<file path="config.mk">
export PLATFORM = asap7
export DESIGN_NAME = booth_mac_unit
export DESIGN_NICKNAME = d
export VERILOG_FILES = /design/src/rtl/booth_mac_unit.sv
export SDC_FILE = /design/constraint.sdc
export NUM_CORES = 1
export LEC_CHECK = 0
export BUFFER_PORTS_ARGS = -buffer_cell BUFx2_ASAP7_75t_R
export CORE_MARGIN = 2
export CORE_UTILIZATION = 55
export CORNER = WC
export CTS_BUF_LIST = BUFx2_ASAP7_75t_R BUFx4_ASAP7_75t_R BUFx8_ASAP7_75t_R
export CTS_CLUSTER_SIZE = 10
export DETAILED_ROUTE_END_ITERATION = 10
export MAX_ROUTING_LAYER = M5
export PLACE_DENSITY_LB_ADDON = 0.15
export SETUP_SLACK_MARGIN = 50.0
export SYNTH_ARGS = -nofsm -noshare
export SYNTH_HDL_FRONTEND = slang
export SYNTH_SLANG_ARGS = --single-unit
</file>
<file path="constraint.sdc">
# times in ps, capacitances in fF
create_clock -name clk -period 1462 [get_ports clk]
set_input_delay 292.4 -clock clk [delete_from_list [all_inputs] [get_ports clk]]
set_output_delay 292.4 -clock clk [all_outputs]
set_load 3 [all_outputs]
</file>
<file path="src/rtl/booth_mac_unit.sv">
// Radix-4 Booth multiply / multiply-accumulate unit that owns the HI/LO registers.
// MADD/MSUB are built only when BOOTH_MAC_ACC_EN is defined; otherwise every op behaves as MULT.
module booth_mac_unit #(
  parameter int W = 32
) (
  input  logic         clk,
  input  logic         reset,
  input  logic         start,
  input  logic         is_signed,
  input  logic [1:0]   op,
  input  logic [W-1:0] a,
  input  logic [W-1:0] b,
  input  logic         hi_wr,
  input  logic         lo_wr,
  input  logic [W-1:0] hilo_wdata,
  output logic         busy,
  output logic         done,
  output logic [W-1:0] hi,
  output logic [W-1:0] lo
);

  localparam int U  = W + 4;
  localparam int PW = U + W;
  localparam int CW = $clog2(W/2 + 1);

  typedef enum logic [1:0] {IDLE, ITER, FIX, WB} state_t;

  state_t          state, next_state;
  logic            accept;
  logic [W+1:0]    mcand;
  logic [W+2:0]    mq;
  logic [PW-1:0]   prod;
  logic [CW-1:0]   cnt;
  logic [2:0]      trip;
  logic [U-1:0]    m_ext, mag, pp, upper, sum;
  logic            neg;
  logic [2*W-1:0]  p_full, hilo_next;

  always_ff @(posedge clk) begin
    if (reset) state <= IDLE;
    else       state <= next_state;
  end

  always_comb begin
    next_state = state;
    accept     = 1'b0;
    case (state)
      IDLE: if (start) begin
        accept     = 1'b1;
        next_state = ITER;
      end
      ITER:    if (cnt == '0) next_state = FIX;
      FIX:     next_state = WB;
      WB:      next_state = IDLE;
      default: next_state = IDLE;
    endcase
  end

  assign busy = (state != IDLE);

  // Triplet always sits in mq[2:0]; after W/2 shifts it is {bext, bext, b[W-1]} for FIX.
  assign trip  = mq[2:0];
  assign m_ext = {{2{mcand[W+1]}}, mcand};

  always_comb begin
    mag = '0;
    neg = 1'b0;
    case (trip)
      3'b001, 3'b010: mag = m_ext;
      3'b011:         mag = {m_ext[U-2:0], 1'b0};
      3'b100: begin
        mag = {m_ext[U-2:0], 1'b0};
        neg = 1'b1;
      end
      3'b101, 3'b110: begin
        mag = m_ext;
        neg = 1'b1;
      end
      default: ;
    endcase
  end

  assign pp     = neg ? ~mag : mag;
  assign upper  = prod[PW-1:W];
  assign sum    = upper + pp + {{(U-1){1'b0}}, neg};
  assign p_full = prod[2*W-1:0];

`ifdef BOOTH_MAC_ACC_EN
  logic [1:0] op_q;

  always_ff @(posedge clk) begin
    if (reset)       op_q <= 2'b00;
    else if (accept) op_q <= op;
  end

  always_comb begin
    case (op_q)
      2'b01:   hilo_next = {hi, lo} + p_full;
      2'b10:   hilo_next = {hi, lo} - p_full;
      default: hilo_next = p_full;
    endcase
  end
`else
  logic unused_op;
  assign unused_op = ^op;
  assign hilo_next = p_full;
`endif

  always_ff @(posedge clk) begin
    if (reset) begin
      prod  <= '0;
      mcand <= '0;
      mq    <= '0;
      cnt   <= '0;
      hi    <= '0;
      lo    <= '0;
      done  <= 1'b0;
    end else begin
      done <= (state == WB);
      case (state)
        IDLE: begin
          if (hi_wr) hi <= hilo_wdata;
          if (lo_wr) lo <= hilo_wdata;
          if (accept) begin
            mcand <= {{2{is_signed & a[W-1]}}, a};
            mq    <= {{2{is_signed & b[W-1]}}, b, 1'b0};
            prod  <= '0;
            cnt   <= CW'(W/2 - 1);
          end
        end
        ITER: begin
          prod <= {{2{sum[U-1]}}, sum, prod[W-1:2]};
          mq   <= {2'b00, mq[W+2:2]};
          cnt  <= cnt - 1'b1;
        end
        // Last digit lands at weight 2^W without a shift, so the low W bits are final.
        FIX: prod <= {sum, prod[W-1:0]};
        WB:  {hi, lo} <= hilo_next;
        default: ;
      endcase
    end
  end

endmodule

</file>
; ---- Yosys cells after proc, flatten, opt, wreduce, memory -nomap -nowiden
; Index checks and enable logic that the tools add are counted.
[totals]
ff_bits = 208
in_bits = 104
wordCells = 64
[op_classes]
n_addsub = 3
n_eq_ne = 14
muxes = 18
bitwise = 4
reduce_logical = 16
[op_table]
columns = operator, n
row1 = case mux 68 bit (3 select lines), 1
row2 = case mux 32 bit (2 select lines), 2
row3 = case mux 36 bit (2 select lines), 1
row4 = case mux 35 bit (2 select lines), 1
row5 = two-way mux 68 bit, 1
row6 = two-way mux 32 bit, 2
row7 = adder 36 x 1 -> 36 bit, 1
row8 = adder 36 bit, 1
row9 = two-way mux 36 bit, 1
row10 = NOT 36 bit, 1
row11 = two-way mux 35 bit, 1
row12 = AND reduction 2 bit, 6
row13 = != test 2 bit (second input constant), 5
row14 = case mux 5 bit (2 select lines), 1
row15 = == test 3 bit (second input constant), 3
row16 = case mux 2 bit (4 select lines), 1
row17 = == test 3 x 2 -> 1 bit (second input constant), 2
row18 = nonzero test 2 bit, 3
row19 = logical NOT 5 bit, 1
row20 = two-way mux 5 bit, 1
row21 = subtractor 5 x 1 -> 5 bit (second input constant), 1
row22 = == test 2 bit (second input constant), 2
row23 = two-way mux 2 bit, 2
row24 = OR reduction 4 bit, 1
row25 = 10 further kinds, 13

; ---- Logic depth before layout (Yosys ltp)
; Gate-level depths: netlist of the first run.
[logic_depth]
depth_word = 8
mapped_depth = 16
mapped_depth_nobuf = 13

; ---- Worst setup path before layout of the first run
; Ideal clock, no wire load.
[synth_timing]
path_kind = reg2reg
from = register mq[0]
to = register prod[65]
setup_time_ps = 7.9
arrival_ps = 795.9
t_required_ps = 1454.1
path_slack_ps = 658.1
path_stages_with_launch = 13
synth_period_minus_slack_ps = 803.9
cell_sequence = DFFHQNx1 -> NAND2x1 -> BUFx3 -> OR3x1 -> AND3x2 -> XNOR2x2 -> OR4x1 -> OA21x2 -> OR5x1 -> OA211x2 -> OR4x1 -> OA211x2 -> BUFx6f
[synth_via]
elab_chain_cells = 8
elab_cells_between_ends = 16
cone_classes = add/sub (2) / eq/ne (6) / mux (4) / bitwise (1) / reduce/logical (3)
[synth_lines]
columns = element, line
row1 = from (decl), 31  ; logic [W+2:0] mq;
row2 = from (signal assigned), 126  ; mq <= {{2{is_signed & b[W-1]}}, b, 1'b0};
row3 = from (signal assigned), 133  ; mq <= {2'b00, mq[W+2:2]};
row4 = "== test 3 bit, or another cell as far along", 68  ; case (trip)
row5 = OR reduction 4 bit (no line) or OR reduction 2 bit (tied branches), --
row6 = case mux 36 bit (2 select lines), 68
row7 = NOT 36 bit, 83  ; assign pp = neg ? ~mag : mag;
row8 = two-way mux 36 bit, 83
row9 = adder 36 bit, 85  ; assign sum = upper + pp + {{(U-1){1'b0}}, neg};
row10 = adder 36 x 1 -> 36 bit (*), 85
row11 = case mux 68 bit (3 select lines) (*), 120  ; case (state)
row12 = to (signal assigned), 132  ; prod <= {{2{sum[U-1]}}, sum, prod[W-1:2]};
row13 = to (signal assigned), 137  ; FIX: prod <= {sum, prod[W-1:0]};
row14 = to (decl), 32  ; logic [PW-1:0] prod;
; Mark *: on every way between the ends. The rest lies on a longest branch, timed or not.
; A chain may end at the register's enable or synchronous reset.

; ---- Final worst setup path of the first run
[layout_timing]
from = register mq[2]
to = register prod[50]
; The elaborated chain is that of the path after synthesis.

==> reports/results.ini, run 1 <==
[hold_path]
min_path_type=reg2reg
hold_path_depth=1
hold_end=mq[18]
min_from=mq[18]

[sta]
slew_viol_final=32
hold_viol=0
tns_ps=0
max_slew_margin_pct=-2.87
period_share_pct=70.5
rsz0062_at_grt=false
skew_ps=12.7
clock.fmax_mhz=970
finalSetupViolCount=0
hold_ws_ps=84.1
tightestPinTransition_ps=329
period_needed_ps=1030

[logic_synthesis]
ys_seq_area_share_pct=28.3
synthSimpleGateAreaFrac_pct=19.3
yosys.cell_types.count=46
syn_avg_cell_area_um2=0.131
synthFlopType=DFFHQNx1
synth_comb_area_leader=compound AO/OA/AOI/OAI gates
ys_ff_latch=207
yosysTopAreaCell=DFFHQNx1
synthAdderAreaFrac_pct=1.69
synth_nets=1739
synth-compound-area-share_pct=33.8
synth_xor_area_share_pct=7.44
async_flop_share_pct=0
yosysWarnings=1
synthTopCellsByArea=DFFHQNx1 28%, OA211x2 6.8%, AOI211x1 5.3%
synth_cells=1634
yosysTopAreaCellShare_pct=28.3
syn_area_um2=214

[global_route]
grt_start_max_net_pins=88
grt_pass1_wl_um=7830
grt_use_total_pct=14.1
overflow=0
grt_pass1_vias=13989

[cts]
path_clk_slew_ps=24
post-cts-setup-buffers=0
htreeDepth=1
cts_hold_buf=0
cts_tree=done
clock-sinks=207
ctsRootBufferMaster=BUFx4
cts_buffers=28
cts.repair.resized=0
clk_path_buf_depth=3
insertion_delay_ps=152

[routing]
via_per_inst=8.41
num_vias=15490
drcViolationCount=0
drt_wl_total_um=5240
wl_per_cell_um=2.85
drt_first_pass_iters=4
ant_nets=0
drtIter0Drc=411

[floorplanning]
core-area_um2=381
rows=72
start_util_pct=56.0
die_area_um2=562
ios=170
die_h_um=23.7
fp.dieW_um=23.7

[layout]
antennaDiodeCount=0
nets=1786
n_fill_cell=1997
stdcell_count=1842
drive_gt1_share_pct=44.5
syn_to_final_growth_pct=5.39

[setup_path]
path_class=reg2reg
worst_r2r_endpoint=prod[50]
required_ps=1598
rr_startpoint=mq[2]
startpoint_type=flop
ff2ff_path_depth=13
crit_arrival_ps=1166
cp-end-kind=flop
crit_fanout=52
ff2ff_setup_slack_ps=432

[power]
power_density_nw_per_um2=2070
p_leak_nw=2660
ir_drop_v=0.000671
total_power_w=0.000466

[run_status]
violations=slew limit
status=complete, but fails checks

[placed_design]
portBuffers=167
place_congestion=0.704
dp.cells=1795
dp_hpwl_um=3760

[flow_run]
maxCapViolations=0

## routing by layer
layer / wire length [µm] / global-route usage, % / part of all wire [%] / up-vias
M1: - / - / - / 5864
M2: 1910 / 23.9 / 36 / 8575
M3: 2580 / 22.6 / 49 / 897
M4: 546 / 3.47 / 10 / 154
M5: 203 / 2.33 / 3.9 / 0
M6: 0 / - / 0 / 0
M7: 0 / - / 0 / -
## registers in the layout (all words and copies together), names as in the netlist
name / count
cnt: 5
hi: 32
prod: 68
state: 2
lo: 32
done: 1
mq: 34
mcand: 33
## final cells by class
type | instances | area, µm² | area share, %
inverters | 152 | 6.71 | 2.98
repair buffers | 188 | 14.0 | 6.21
well taps | 144 | 4.20 | 1.87
flip-flops and latches | 207 | 60.4 | 26.8
clock inverters | 4 | 0.262 | 0.117
multi-input cells | 1104 | 133 | 59.1
clock buffers | 43 | 6.59 | 2.93
## cells by family after synthesis
family | count (synthesis)
flops | 207
xor+xnor | 99
compound gates | 525
buf+inv | 323
fa+ha+maj | 27
simple gates | 453
## cells in the mapped netlist (all sizes together), types with 45 or more instances
cell / n
AND2: 104
AND3: 66
AO21: 70
AOI211: 65
BUF: 171
DFFHQN: 207
INV: 152
NAND2: 114
OA21: 56
OA211: 124
OAI22: 63
OR2: 45
OR3: 52
XNOR2: 58
## placed cells by master (no fill, tap or decap), types with 7 or more instances in the layout
cell	instances
DFFHQNx1	206
BUFx2	188
INVx1	150
OA211x2	124
NAND2x1	113
AND2x2	103
AO21x1	70
AND3x1	65
AOI211x1	65
OAI22x1	63
XNOR2x2	57
OA21x2	56
OR3x1	52
OR2x2	45
XOR2x2	41
BUFx8	33
AO31x2	30
AO221x1	27
MAJx2	26
NOR2x1	23
OR4x1	19
OA31x2	18
OAI21x1	17
AND4x1	16
AOI221x1	14
AOI21x1	14
OA22x2	9
NOR3x1	7
## through the flow
stage / instance area (µm²) / worst slack (ps) / utilization, %
detailed placement: 218 / 467 / 57.3
floorplan: 214 / 658 / -
CTS: 225 / 451 / 59.1
global placement: 218 / 470 / 57.3
finish: 225 / 432 / 59.1
global route: 225 / 407 / 59.1
## power by group
part	switching (W)	internal, W	leakage (nW)
Combinational	0.0000937	0.0000855	1970
Clock	0.0000493	0.0000667	124
Sequential	0.0000153	0.000153	568
## worst max-delay path: stages (launching register included)
cell	delay, ps
DFFHQNx3	163
BUFx3	129
XOR2x2	68
AOI221x1	46
FAx1	62
OR4x1	67
MAJx2	47
AO32x1	59
AO21x1	53
AOI211x1	66
AND3x1	58
XNOR2x2	60
AO221x1	46
OA211x2	53
## worst max path at each step
stage | start | to | slack (ps) | depth (start not counted)
finish | mq[2] | prod[50] | 432 | 13
global route | mq[2] | prod[50] | 407 | 13
CTS | mq[2] | prod[50] | 451 | 13
detailed placement | mq[2] | prod[50] | 467 | 13
global placement | mq[2] | prod[50] | 470 | 13
floorplan | mq[0] | prod[65] | 658 | 12
No activity file was read; power rests on OpenSTA's default activity.
==> run 2: changes to the inputs <==
--- a/config.mk
+++ b/config.mk
@@ -5,6 +5,7 @@
 export SDC_FILE = /design/constraint.sdc
 export NUM_CORES = 1
 export LEC_CHECK = 0
+export ABC_AREA = 1
 export BUFFER_PORTS_ARGS = -buffer_cell BUFx2_ASAP7_75t_R
 export CORE_MARGIN = 2
 export CORE_UTILIZATION = 55
==> constraint.sdc (replaced) <==
# times in ps, capacitances in fF
create_clock -name clk -period 1010 [get_ports clk]
set_input_delay 202 -clock clk [delete_from_list [all_inputs] [get_ports clk]]
set_output_delay 202 -clock clk [all_outputs]
set_load 3 [all_outputs]
==> reports/results.ini, run 2 <==
[sta]
clock.fmax_mhz=1110
skew_ps=19.1
tns_ps=0
finalSetupViolCount=0
tightestPinTransition_ps=262
period_share_pct=88.9
slew_viol_final=0
hold_viol=0
max_slew_margin_pct=18.2
period_needed_ps=898
rsz0062_at_grt=false

[floorplanning]
start_util_pct=56.3
rows=74
ios=170
die_h_um=24.4
fp.dieW_um=24.4
die_area_um2=595
core-area_um2=406

[routing]
drt_wl_total_um=5250
wl_per_cell_um=2.39
ant_nets=0
drtIter0Drc=374
drcViolationCount=0
num_vias=16465
drt_first_pass_iters=4
via_per_inst=7.51

[global_route]
grt_start_max_net_pins=66
grt_pass1_wl_um=8050
overflow=0
grt_pass1_vias=15244
grt_use_total_pct=13.5

[setup_path]
crit_fanout=20
ff2ff_path_depth=16
required_ps=1137
cp-end-kind=flop
startpoint_type=flop
crit_arrival_ps=1025
worst_r2r_endpoint=prod[45]
path_class=reg2reg
ff2ff_setup_slack_ps=112
rr_startpoint=mq[1]

[cts]
path_clk_slew_ps=25
clock-sinks=207
cts_buffers=28
insertion_delay_ps=160
post-cts-setup-buffers=0
cts.repair.resized=0
htreeDepth=1
cts_hold_buf=0
ctsRootBufferMaster=BUFx4
cts_tree=done
clk_path_buf_depth=3

[placed_design]
dp.cells=2146
placed_area_um2=231
dp_hpwl_um=4080
place_congestion=0.696
portBuffers=167

[logic_synthesis]
ys_seq_area_share_pct=26.4
yosys.cell_types.count=37
syn_avg_cell_area_um2=0.113
yosysTopAreaCell=DFFHQNx1
synth_nets=2127
synthFlopType=DFFHQNx1
synthTopCellsByArea=DFFHQNx1 26%, NAND2x1 10%, OAI21x1 9.2%
ys_top_cells_by_count=267 x NAND2x1, 264 x INVx1, 207 x DFFHQNx1
synth_cells=2022
yosysTopAreaCellShare_pct=26.4
yosysWarnings=1
syn_area_um2=229
async_flop_share_pct=0
ys_ff_latch=207
synth.most_common_cell=NAND2x1

[layout]
design_area_um2=238
nets=2133
largest_reg_flops=68
drive_gt1_share_pct=29.3
mostFrequentLayoutCells=267 x NAND2x1, 260 x INVx1, 206 x DFFHQNx1
regMostFlops=prod
antennaDiodeCount=0
finish.utilization_pct=58.6
syn_to_final_growth_pct=3.95
final_common_cell=NAND2x1
top_regs=prod (68), mq (34), mcand (33)
stdcell_count=2193

[flow_run]
maxCapViolations=0

[hold_path]
min_path_type=in2reg
hold_end=mcand[5]
min_from=a[5]
hold_path_depth=2

[power]
power_density_nw_per_um2=3170
seq_power_share_pct=33.8
swShare_pct=39.1
comb_power_share_pct=44.3
p_leak_nw=2790
p_sw_w=0.000295
power_frac_clock_pct=21.9
total_power_w=0.000753
ir_drop_v=0.00108
internal_power_w=0.000455

[run_status]
status=complete, no violations

-- run 2: changes by cell type after synthesis, moves of 59 or more --
cell	previous run	this run
NAND2x1	113	267
NOR2x1	23	154
AOI211x1	65	0
AO32x1	4	65
AOI21x1	14	159
OA211x2	124	65
OAI22x1	63	2
INVx1	151	264
OAI21x1	17	181
-- run 2: logic make-up (layout without fill, tap and decap cells) --
family                   count (synthesis)  in the layout  synth area share [%]
AO/OA/AOI/OAI                          703            703                  34.0
XOR/XNOR                                51             51                  3.60
adder cells (fa/ha/maj)                  2              2                 0.147
buffers and inverters                  485            508                  12.5
flip-flops                             207            207                  26.4
AND/OR/NAND/NOR                        574            574                  23.4
-- run 2: stage by stage --
step,worst slack (ps),hold slack (ps)
CTS,114,68.9
global placement,135,97.8
detailed placement,130,99.7
floorplan,333,94.6
global route,79.8,60.8
finish,112,77.8
-- run 2: per-layer routing --
layer,vias up,part of all wire [%],track usage (%),wire [µm]
M1,6551,-,-,-
M5,0,5.5,3.43,291
M3,787,49,21.4,2600
M4,185,8.5,2.75,446
M7,-,0,-,0
M2,8942,36,22.8,1920
M6,0,0,-,0
-- run 2: final cells by class --
class / instances / area [µm²]
clock buffer: 41 / 6.24
multi-input combinational: 1330 / 140
tap: 148 / 4.32
fill: 2304 / 168
inverter: 271 / 12.1
timing repair buffer: 190 / 14.2
sequential: 207 / 60.4
clock inverter: 6 / 0.642
-- run 2: power groups by stage --
stage                     registers (W)  logic, W  clock network [W]
after CTS                      0.000254  0.000333           0.000167
final                          0.000254  0.000333           0.000165
after global placement         0.000260  0.000329                  0
after detailed placement       0.000260  0.000332                  0
after global routing           0.000256  0.000349           0.000176
after floorplan                0.000256  0.000306                  0
-- run 2: worst max-delay path by stage --
| stage | startpoint | to | slack (ps) |
|---|---|---|---|
| 2_1_floorplan | mq[1] | prod[58] | 333 |
| 6_report | mq[1] | prod[45] | 112 |
| 3_3_place_gp | mq[1] | prod[45] | 135 |
| 5_1_grt | mq[1] | prod[45] | 80 |
| 3_5_place_dp | mq[1] | prod[49] | 130 |
| 4_1_cts | mq[1] | prod[49] | 114 |
-- run 2: critical path, stage by stage, from the launching register on --
cell,delay [ps]
DFFHQNx1,125
XOR2x2,148
BUFx2,99
NAND2x2,39
OAI21x1,26
NOR2x1,36
OAI21x1,45
NAND2x1,23
NAND2x1,31
INVx2,22
AOI21x1,30
AOI21x1,38
OAI21x1,44
NAND2x1,23
XOR2x2,54
AND2x2,29
OA21x2,32
==> run 3: changes to the inputs <==
--- a/config.mk
+++ b/config.mk
@@ -8,7 +8,7 @@
 export ABC_AREA = 1
 export BUFFER_PORTS_ARGS = -buffer_cell BUFx2_ASAP7_75t_R
 export CORE_MARGIN = 2
-export CORE_UTILIZATION = 55
+export CORE_UTILIZATION = 44
 export CORNER = WC
 export CTS_BUF_LIST = BUFx2_ASAP7_75t_R BUFx4_ASAP7_75t_R BUFx8_ASAP7_75t_R
 export CTS_CLUSTER_SIZE = 10
==> reports/results.ini, run 3 (same netlist as run 2, synthesis figures left out) <==
[run_status]
status=complete, no violations

[routing]
wl_per_cell_um=2.42
via_per_inst=7.36
drt_wl_total_um=5360
m4WireLength_um=364
drtIter0Drc=340
drt_first_pass_iters=4
ant_nets=0
wl_m2_um=2070
drcViolationCount=0
num_vias=16264
dr_wl_m3_um=2640
top_layer_used=M5

[global_route]
grt_use_total_pct=11.5
overflow=0
grt_pass1_wl_um=8320
grt_pass1_vias=15360
grt_start_max_net_pins=70

[sta]
clock.fmax_mhz=1180
setup_slack_ps=162
period_needed_ps=848
tightestPinTransition_ps=254
max_slew_margin_pct=20.6
slew_viol_final=0
rsz0062_at_grt=false
tns_ps=0
skew_ps=10.6
hold_viol=0
period_share_pct=84.0
finalSetupViolCount=0

[setup_path]
startpoint_type=flop
crit_arrival_ps=946
cp-end-kind=flop
ff2ff_path_depth=19
crit_fanout=14
path_class=reg2reg
required_ps=1107

[floorplanning]
die_area_um2=718
die_h_um=26.8
start_util_pct=44.9
core-area_um2=509
fp.dieW_um=26.8
ios=170
rows=83

[power]
p_leak_nw=2800
swShare_pct=38.9
p_sw_w=0.000293
total_power_w=0.000753
ir_drop_v=0.000978
internal_power_w=0.000457
power_frac_clock_pct=22.1
power_density_nw_per_um2=3160
seq_power_share_pct=33.6
comb_power_share_pct=44.3

[cts]
cts_tree=done
ctsRootBufferMaster=BUFx8
insertion_delay_ps=125
cts_hold_buf=0
cts.repair.resized=0
clock-sinks=207
clk_path_buf_depth=3
post-cts-setup-buffers=0
cts_buffers=28
htreeDepth=1
path_clk_slew_ps=22

[placed_design]
portBuffers=167
post-place-ws_ps=161
dp.cells=2162
dp_hpwl_um=4160
place_congestion=0.654

[layout]
top_regs=prod (68), mq (34), mcand (33)
mostFrequentLayoutCells=267 x NAND2x1, 260 x INVx1, 206 x DFFHQNx1
stdcell_count=2211
antennaDiodeCount=0
drive_gt1_share_pct=29.3
n_fill_cell=2844
syn_to_final_growth_pct=4.23
regMostFlops=prod
nets=2131
largest_reg_flops=68
final_common_cell=NAND2x1

[hold_path]
hold_path_depth=2
min_path_type=reg2reg

[flow_run]
maxCapViolations=0

==> run 3: final timing paths <==
kind                 start  endpoint  slack [ps]
setup / recovery     mq[1]  prod[61]         162
hold / removal    prod[65]  prod[65]         100
setup reg to reg     mq[1]  prod[61]         162
hold reg to reg   prod[65]  prod[65]         100
==> run 3: power by group through the flow <==
stage               registers, W  clock network, W  logic [W]
floorplan               0.000256                 0   0.000306
global placement        0.000259                 0   0.000333
detailed placement      0.000259                 0   0.000335
CTS                     0.000253          0.000169   0.000336
global route            0.000255          0.000176   0.000353
finish                  0.000253          0.000166   0.000334
==> run 3: cell type report <==
class                           instances  area [µm²]  area share (%)
Multi-Input combinational cell       1330         140            58.7
Sequential cell                       207        60.4            25.3
Timing Repair Buffer                  188        14.3            6.01
Inverter                              271        12.1            5.09
Clock buffer                           45        6.55            2.75
Tap cell                              166        4.84            2.03
Clock inverter                          4       0.292           0.122
==> run 3: worst max-delay path, stage by stage, from the launching register on <==
cell and delay [ps]:
DFFHQNx1 125, XOR2x2 131, BUFx6f 68, NAND2x1 24
OAI21x1 27, AND2x2 47, OAI21x1 30, NAND2x2 36
INVx1 25, NAND2x2 32, INVx1 33, NAND2x2 31
NOR2x1 31, NAND2x1 30, INVx1 19, NAND2x1 24
NAND3x1 19, NAND2x1 33, AOI21x1 22, AOI21x1 23
==> run 3: through the flow <==
step	util, %	cell area [µm²]	hold slack, ps
after floorplan	-	229	94.6
after global placement	45.4	231	97.5
after detailed placement	45.4	231	99.7
after CTS	46.8	238	101
after global routing	46.8	238	105
final	46.8	238	99.8
==> run 3: routing by layer <==
metal	GRT usage (%)	vias to the layer above
M6	-	0
M3	18.2	649
M1	-	6546
M2	19.4	8885
M4	2.08	184
M5	3.06	0
M7	-	-
